--- src/rtl/sevenseg_scan_driver.sv ---
// Sequential double-dabble binary-to-BCD converter feeding a multiplexed common-anode 7-segment scan.
// Optional macro SEVENSEG_LZ_BLANK_EN enables leading-zero blanking (digit 0 is never blanked).
module sevenseg_scan_driver #(
    parameter int BIN_W    = 14,
    parameter int DIGITS   = 4,
    parameter int SCAN_DIV = 50000
) (
    input  logic              clk,
    input  logic              rst_n,
    input  logic              load,
    input  logic [BIN_W-1:0]  value,
    output logic              busy,
    output logic              overflow,
    output logic [6:0]        seg,
    output logic [DIGITS-1:0] an
);
    // state     | meaning
    // S_IDLE    | waiting for load, display shows last committed value
    // S_CONVERT | one double-dabble iteration per cycle, BIN_W cycles
    // S_COMMIT  | copy BCD result and overflow flag to display registers
    typedef enum logic [1:0] {S_IDLE, S_CONVERT, S_COMMIT} state_t;

    localparam int          BCD_W     = 4 * DIGITS;
    localparam int          IT_W      = $clog2(BIN_W + 1);
    localparam int          DIG_W     = (DIGITS > 1) ? $clog2(DIGITS) : 1;
    localparam int          PS_W      = $clog2(SCAN_DIV);
    localparam logic [63:0] OVF_LIMIT = 64'(10 ** DIGITS);

    state_t             state_q;
    logic               busy_q;
    logic [BIN_W-1:0]   bin_q;
    logic [BCD_W-1:0]   bcd_q;
    logic [IT_W-1:0]    iter_q;
    logic               ovf_cap_q;
    logic [BCD_W-1:0]   disp_bcd_q;
    logic               disp_ovf_q;
    logic [PS_W-1:0]    presc_q;
    logic [DIG_W-1:0]   dig_q;
    logic [DIGITS-1:0]  an_q;
    logic [6:0]         seg_q;

    logic [BCD_W-1:0]   bcd_adj;
    logic               ovf_in;
    logic [3:0]         nib;
    logic               blank;
    logic [6:0]         seg_d;
    logic [DIGITS-1:0]  an_d;

    function automatic logic [6:0] seg_decode(input logic [3:0] n);
        case (n)
            4'd0:    seg_decode = 7'h40;
            4'd1:    seg_decode = 7'h79;
            4'd2:    seg_decode = 7'h24;
            4'd3:    seg_decode = 7'h30;
            4'd4:    seg_decode = 7'h19;
            4'd5:    seg_decode = 7'h12;
            4'd6:    seg_decode = 7'h02;
            4'd7:    seg_decode = 7'h78;
            4'd8:    seg_decode = 7'h00;
            4'd9:    seg_decode = 7'h10;
            default: seg_decode = 7'h7F;
        endcase
    endfunction

    assign ovf_in = (64'(value) >= OVF_LIMIT);

    always_comb begin
        bcd_adj = bcd_q;
        for (int i = 0; i < DIGITS; i++) begin
            if (bcd_q[4*i +: 4] >= 4'd5)
                bcd_adj[4*i +: 4] = bcd_q[4*i +: 4] + 4'd3;
        end
    end

    always_ff @(posedge clk or negedge rst_n) begin
        if (!rst_n) begin
            state_q    <= S_IDLE;
            busy_q     <= 1'b0;
            bin_q      <= '0;
            bcd_q      <= '0;
            iter_q     <= '0;
            ovf_cap_q  <= 1'b0;
            disp_bcd_q <= '0;
            disp_ovf_q <= 1'b0;
        end else begin
            case (state_q)
                S_IDLE: begin
                    if (load) begin
                        bin_q     <= value;
                        bcd_q     <= '0;
                        iter_q    <= IT_W'(BIN_W);
                        ovf_cap_q <= ovf_in;
                        busy_q    <= 1'b1;
                        state_q   <= S_CONVERT;
                    end
                end
                S_CONVERT: begin
                    bcd_q  <= {bcd_adj[BCD_W-2:0], bin_q[BIN_W-1]};
                    bin_q  <= {bin_q[BIN_W-2:0], 1'b0};
                    iter_q <= iter_q - IT_W'(1);
                    // A carry out of the top nibble only happens for out-of-range values.
                    if (bcd_adj[BCD_W-1])
                        ovf_cap_q <= 1'b1;
                    if (iter_q == IT_W'(1))
                        state_q <= S_COMMIT;
                end
                S_COMMIT: begin
                    disp_bcd_q <= bcd_q;
                    disp_ovf_q <= ovf_cap_q;
                    busy_q     <= 1'b0;
                    state_q    <= S_IDLE;
                end
                default: begin
                    busy_q  <= 1'b0;
                    state_q <= S_IDLE;
                end
            endcase
        end
    end

    always_comb begin
        nib = 4'd0;
        for (int i = 0; i < DIGITS; i++) begin
            if (DIG_W'(i) == dig_q)
                nib = disp_bcd_q[4*i +: 4];
        end
    end

`ifdef SEVENSEG_LZ_BLANK_EN
    logic lead_zero;

    always_comb begin
        lead_zero = 1'b1;
        for (int i = 0; i < DIGITS; i++) begin
            if (DIG_W'(i) >= dig_q && disp_bcd_q[4*i +: 4] != 4'd0)
                lead_zero = 1'b0;
        end
    end

    assign blank = lead_zero && (dig_q != '0);
`else
    assign blank = 1'b0;
`endif

    always_comb begin
        seg_d = seg_decode(nib);
        if (disp_ovf_q)
            seg_d = 7'h3F;
        else if (blank)
            seg_d = 7'h7F;
    end

    assign an_d = ~(DIGITS'(1) << dig_q);

    // an/seg load the current index on a wrap, so the first wrap lights digit 0.
    always_ff @(posedge clk or negedge rst_n) begin
        if (!rst_n) begin
            presc_q <= '0;
            dig_q   <= '0;
            an_q    <= '1;
            seg_q   <= 7'h7F;
        end else if (presc_q == PS_W'(SCAN_DIV - 1)) begin
            presc_q <= '0;
            an_q    <= an_d;
            seg_q   <= seg_d;
            dig_q   <= (dig_q == DIG_W'(DIGITS - 1)) ? '0 : dig_q + DIG_W'(1);
        end else begin
            presc_q <= presc_q + PS_W'(1);
        end
    end

    assign busy     = busy_q;
    assign overflow = disp_ovf_q;
    assign seg      = seg_q;
    assign an       = an_q;

endmodule

--- config.mk ---
export PLATFORM = asap7
export DESIGN_NAME = sevenseg_scan_driver
export DESIGN_NICKNAME = d
export VERILOG_FILES = /design/src/rtl/sevenseg_scan_driver.sv
export SDC_FILE = /design/constraint.sdc
export NUM_CORES = 1
export LEC_CHECK = 0
export BUFFER_PORTS_ARGS = -buffer_cell BUFx2_ASAP7_75t_R
export CAP_MARGIN = 20
export CORE_ASPECT_RATIO = 1.1
export CORE_MARGIN = 2
export CORE_UTILIZATION = 61
export CORNER = TC
export CTS_BUF_LIST = BUFx16f_ASAP7_75t_R
export CTS_CLUSTER_SIZE = 14
export DETAILED_ROUTE_END_ITERATION = 16
export GPL_TIMING_DRIVEN = 0
export PLACE_DENSITY_LB_ADDON = 0.3
export SYNTH_ARGS = -nofsm -noshare
export SYNTH_HDL_FRONTEND = slang
export SYNTH_SLANG_ARGS = --single-unit
--- constraint.sdc ---
# times in ps, capacitances in fF
create_clock -name clk -period 390 [get_ports clk]
set_input_delay 58.5 -clock clk [delete_from_list [all_inputs] [get_ports clk]]
set_output_delay 58.5 -clock clk [all_outputs]
set_load 2 [all_outputs]
==> metrics.txt, run 1 <==
status completed; crit-path max cell delay 72 ps; layout cell share with drive strength beyond 1 ~28%; WP buf/inv 0; minimum clock period 380 ps; clk root buf BUFx16f; final-report setup violation count 0; Starting Density 64.0%; first drt pass iteration count 2; WP depth 6; gr usage total ~6.6%; CP startpoint presc_q[1]; post-synthesis adder-cell area fraction less than 1%; routability cong. 0.546; CP endpoint presc_q[15]; Final Cycle Share 97.5%; crit-path leading delay family simple AND/OR/NAND/NOR gates; count of input and output buffers 29; Ports 30; P per Cell Area ~16000 mW/mm^2; Synth Register Bits 84; xor and xnor area share after synthesis ~4.6%; RR Endpoint presc_q[15]; Sink Count between 80 and 90; max-cap violations 0; sequential fraction of the synthesis area 50.5%; WL final between 1000 and 1500 um; crit end category register; Worst Setup Start Kind register; simple-gate portion of the synthesized area 18.0%; largest family of logic cells by synthesized area compound AO/OA/AOI/OAI gates; detailed placement HPWL around 800 um; Synth top area share about half; RSZ-0062 raised after global routing no; global route overflow 0; worst r2r path cells 6; final hold violation count 0; Worst Hold Class in -> async; die width 13.7 um; actual slew at the worst max-slew pin 129 ps; CP dominant cell by count OR5x1; Slew Limit Fails 0; clock insertion delay at the later pin of the skew report a little under 50 ps; Core ar. 98.6 sq um; worst path arrival time 412 ps; Row Count 38; clock buffer depth 2; CTS tree done; commonest cells in the netlist DFFASRHQNx1, NAND2x1, INVx1; ANT cells 0; Syn Area/Cell 0.152 sq um; fmax 2630 MHz; Resized cells post-CTS 0; type of the worst setup path reg -> reg; Setup Buffers After CTS 0; die height approximately 15 um; post-placement cell count approximately 600; cells after synthesis slightly above 400; DR vias between 4000 and 5000; area delta synth->final 19.0%; vias in the first global route about 3900; Num CTS Buffers 9; CP max stage cell DFFASRHQNx1; Cell Count, Final, Fillers Out 622; reg2reg setup slack 10 ps; worst rel slew slack about 60%; Mapped Area between 60 and 70 sq um; area leader, netlist DFFASRHQNx1; Via density between 6 and 7; crit path cell chain OR5x1 -> OR5x1 -> OR3x1 -> OR4x1 -> XOR2x2 -> AND2x2; first-pass GRT wire length roughly 1800 um; Clock Pin Slew Worst Setup and Hold Paths between 10 and 15 ps; YS warnings 1; asr flop ratio synth 100%; die footprint around 200 sq um; Sum Neg Setup Slack 0 ps; hold_buf cts 0; Final Total Pwr 1.17 mW; Worst R2R Start presc_q[1]; # nets final 558; Core Util, Final about three quarters; routed length per instance about 1.7 um; distinct cell type count after synthesis 26; post-synthesis compound-gate area fraction 20.8%; Area contributors post-synth DFFASRHQNx1, NAND2x1, OA211x2, AOI21x1, OA21x2; Residual DRC 0; Max Fanout on Critical Path 5; largest net degree at the start of global routing 48; drt first-iter violations just under 80; top-count cell post-synth DFFASRHQNx1; Hold Slack between 30 and 40 ps; number of routed nets with antenna violations 0; H-Tree Depth 3; CP required between 400 and 500 ps; Max Clock Skew between 5 and 6 ps; Pleak about 54 nW; Most used DFF post-synth DFFASRHQNx1; peak supply drop 0.00601 V
-- metrics by stage --
stage	area (sq um)	setup slack (ps)
floorplan	66.7	28.4
global placement	71.1	12.9
detailed placement	71.5	8.98
CTS	75.0	7.17
global route	75.1	2.34
finish	75.1	9.65
-- kinds of logic after synthesis --
family	Yosys count
flops	84
simple gates	127
xor+xnor	18
compound gates	116
buf+inv	68
other cells	1
fa+ha+maj	1
-- sequential cells by signal, indices dropped and copies added (netlist names) --
name / count
iter_q: 4
seg: 7
bcd_q: 16
an: 4
disp_bcd_q: 16
bin_q: 14
overflow: 1
dig_q: 2
ovf_cap_q: 1
busy: 1
state_q: 2
presc_q: 16
-- worst min-delay path by stage --
stage,end,from,cells after the start
floorplan,an[0],rst_n,0
global placement,bin_q[5],bin_q[5],1
detailed placement,seg[3],seg[3],1
CTS,bin_q[0],value[0],2
global route,bin_q[0],value[0],2
finish,presc_q[5],rst_n,1
-- report_power, final --
part	internal, mW	switching (mW)
clock	0.165	0.109
sequential	0.323	0.0626
combinational	0.250	0.264
total	0.739	0.435
-- area by class of cell --
cell class	count	area, sq um
tap	76	2.22
buffer	27	1.97
clock buffer	9	2.89
clock inverter	7	0.539
multi-input combinational	262	27.5
fill	439	23.5
tie	84	3.67
inverter	41	1.79
sequential	84	31.8
timing repair buffer	32	2.74
-- cell usage in the layout, fill, tap and decap left out --
master / instances
AND4x1: 3
INVx4: 1
INVx5: 2
TIEHIx1: 84
BUFx24: 1
NOR2x1: 9
NAND2x1: 47
INVx3: 2
AOI22x1: 5
AND3x1: 23
AO32x1: 4
AND2x2: 10
INVx1: 42
XNOR2x2: 11
OAI21x1: 14
OAI22x1: 8
AO22x1: 1
OR5x1: 2
AO21x1: 18
OA21x2: 20
AOI21x1: 22
OR3x1: 20
MAJx2: 1
OR2x2: 6
OA211x2: 24
BUFx3: 3
OR4x1: 5
DFFASRHQNx1: 84
INVx2: 1
BUFx16f: 9
BUFx2: 55
AND5x1: 2
XOR2x2: 7
-- routing by layer --
layer / vias up / wire, um / global-route usage, %
M1: 1581 / - / -
M2: 2334 / 366 / 14.0
M3: 256 / 588 / 14.5
M4: 26 / 88 / 1.73
M5: 0 / 24 / 1.96
M6: 0 / 0 / 0
M7: - / 0 / 0
Power figures use the tool's default switching activity.
==> run 2, diff against run 1 <==
--- a/config.mk
+++ b/config.mk
@@ -9,7 +9,7 @@
 export CAP_MARGIN = 20
 export CORE_ASPECT_RATIO = 1.1
 export CORE_MARGIN = 2
-export CORE_UTILIZATION = 61
+export CORE_UTILIZATION = 40
 export CORNER = TC
 export CTS_BUF_LIST = BUFx16f_ASAP7_75t_R
 export CTS_CLUSTER_SIZE = 14
==> metrics.txt, run 2 (synthesized netlist as in run 1, its figures left out) <==
status completed (unchanged); Residual DRC 0 (unchanged); Row Count 48 (was 38); number of routed nets with antenna violations 0 (unchanged); CP startpoint presc_q[0] (was presc_q[1]); ANT cells 0 (unchanged); area delta synth->final 20.1% (was 19.0%); max-cap violations 0 (unchanged); routability cong. 0.538 (was 0.546); H-Tree Depth 3 (unchanged); detailed placement HPWL 813 um (was 786 um); die footprint 274 sq um (was 201 sq um); clock insertion delay at the later pin of the skew report 49 ps (about the same); Setup Buffers After CTS 0 (unchanged); first drt pass iteration count 3 (was 2); final-report setup violation count 0 (unchanged); Worst R2R Start presc_q[0] (was presc_q[1]); # nets final 557 (was 558); Max Fanout on Critical Path 5 (unchanged); DR WL M4 69 um (was 88 um); layout cell share with drive strength beyond 1 28.1% (was 28.0%); Num CTS Buffers 9 (unchanged); Sum Neg Setup Slack 0 ps (unchanged); CTS tree done (unchanged); die height 17.2 um (was 14.7 um); clock buffer depth 2 (unchanged); largest net degree at the start of global routing 37 (was 48); Largest regs bcd_q: 16 flops, disp_bcd_q: 16 flops, presc_q: 16 flops (unchanged); CP required 423 ps (was 422 ps); Sink Count 84 (unchanged); fmax 2630 MHz (about the same); peak supply drop 0.00381 V (was 0.00601 V); gr usage total 5.00% (was 6.63%); crit end category register (unchanged); Pleak 54.2 nW (was 54.1 nW); Cell Count, Final, Fillers Out 641 (was 622); WL final 1100 um (was 1070 um); drt first-iter violations 153 (was 78); highest-count cells in the layout ignoring fill and taps DFFASRHQNx1, TIEHIx1, BUFx2, NAND2x1, INVx1 (unchanged); count of input and output buffers 29 (unchanged); minimum clock period 380 ps (about the same); type of the worst setup path reg -> reg (unchanged); global route overflow 0 (unchanged); worst r2r path cells 6 (unchanged); clk root buf BUFx16f (unchanged); Resized cells post-CTS 0 (unchanged); vias in the first global route 3787 (was 3861); first-pass GRT wire length 1810 um (was 1790 um); DR vias 4087 (was 4197); worst path arrival time 413 ps (was 412 ps); routed length per instance 1.71 um (about the same); Worst Setup Start Kind register (unchanged); die width 16.0 um (was 13.7 um); final hold violation count 0 (unchanged); Final Cycle Share 97.4% (was 97.5%); Core ar. 154 sq um (was 98.6 sq um); post-placement cell count 625 (was 604); Slew Limit Fails 0 (unchanged); Worst Hold Class in -> async (unchanged); Via density 6.38 (was 6.75); hold_buf cts 0 (unchanged); Ports 30 (unchanged); Clock Pin Slew Worst Setup and Hold Paths 14 ps (was 11 ps); M3 routed WL 567 um (was 588 um); actual slew at the worst max-slew pin 75.5 ps (was 129 ps); M2 WL 428 um (was 366 um); P per Cell Area 15600 mW/mm^2 (about the same); Max Clock Skew 4.72 ps (was 5.34 ps); worst rel slew slack 76.4% (was 59.7%); RSZ-0062 raised after global routing no (unchanged); Starting Density 41.0% (was 64.0%)
-- run 2: changes by cell type in the layout (fill, tap and decap cells not counted) --
cell,previous run,this run
BUFx16f,9,11
BUFx3,3,1
BUFx24,1,0
INVx1,42,41
INVx3,2,1
INVx4,1,2
INVx6,0,1
-- run 2: critical path, stage by stage, from the launching register on --
cell and delay, ps:
DFFASRHQNx1 76, OR5x1 69, OR5x1 66, OR3x1 48, OR4x1 48, XOR2x2 36, AND2x2 19
-- run 2: layer usage --
metal	vias to the layer above	track usage, %	share of wire, %
M5	0	1.73	2.8
M2	2332	10.7	39
M6	0	0	0
M7	-	0	0
M4	29	1.91	6.3
M3	147	10.1	52
M1	1579	-	-
-- run 2: report_power, final --
group	internal (mW)	switching [mW]	total [mW]	leakage, nW
registers	0.323	0.0608	0.384	13.4
logic	0.251	0.264	0.514	35.5
clock network	0.167	0.115	0.282	5.35
total	0.741	0.440	1.18	54.2
-- run 2: per-stage QoR --
stage | total power [mW] | setup slack (ps) | hold slack (ps) | cell area (sq um) | utilization, %
after detailed placement | 0.903 | 13.3 | 56.9 | 72.3 | 47.0
after global placement | 0.893 | 14.2 | 56.1 | 71.7 | 46.5
after CTS | 1.19 | 11.1 | 11.2 | 75.8 | 49.3
after floorplan | 0.836 | 28.4 | 31.8 | 66.7 | -
final | 1.18 | 10.3 | 13.9 | 75.8 | 49.3
after global routing | 1.23 | 1.93 | 11.0 | 75.8 | 49.3
-- run 2: area by class of cell --
class	instances	area [sq um]
buffer	27	1.97
clock buffer	9	2.89
clock inverter	7	0.627
fill	762	78.1
inverter	41	1.79
multi-input combinational	262	27.5
sequential	84	31.8
tap	96	2.80
tie	84	3.67
timing repair buffer	31	2.77
-- run 2: path summary, 6_finish.rpt --
path	slack, ps	endpoint
min reg2reg	57	seg[0]
min	14	overflow
min in group clk	30	bin_q[0]
max in group asynchronous	296	an[3]
max	10	presc_q[15]
max reg2reg	10	presc_q[15]
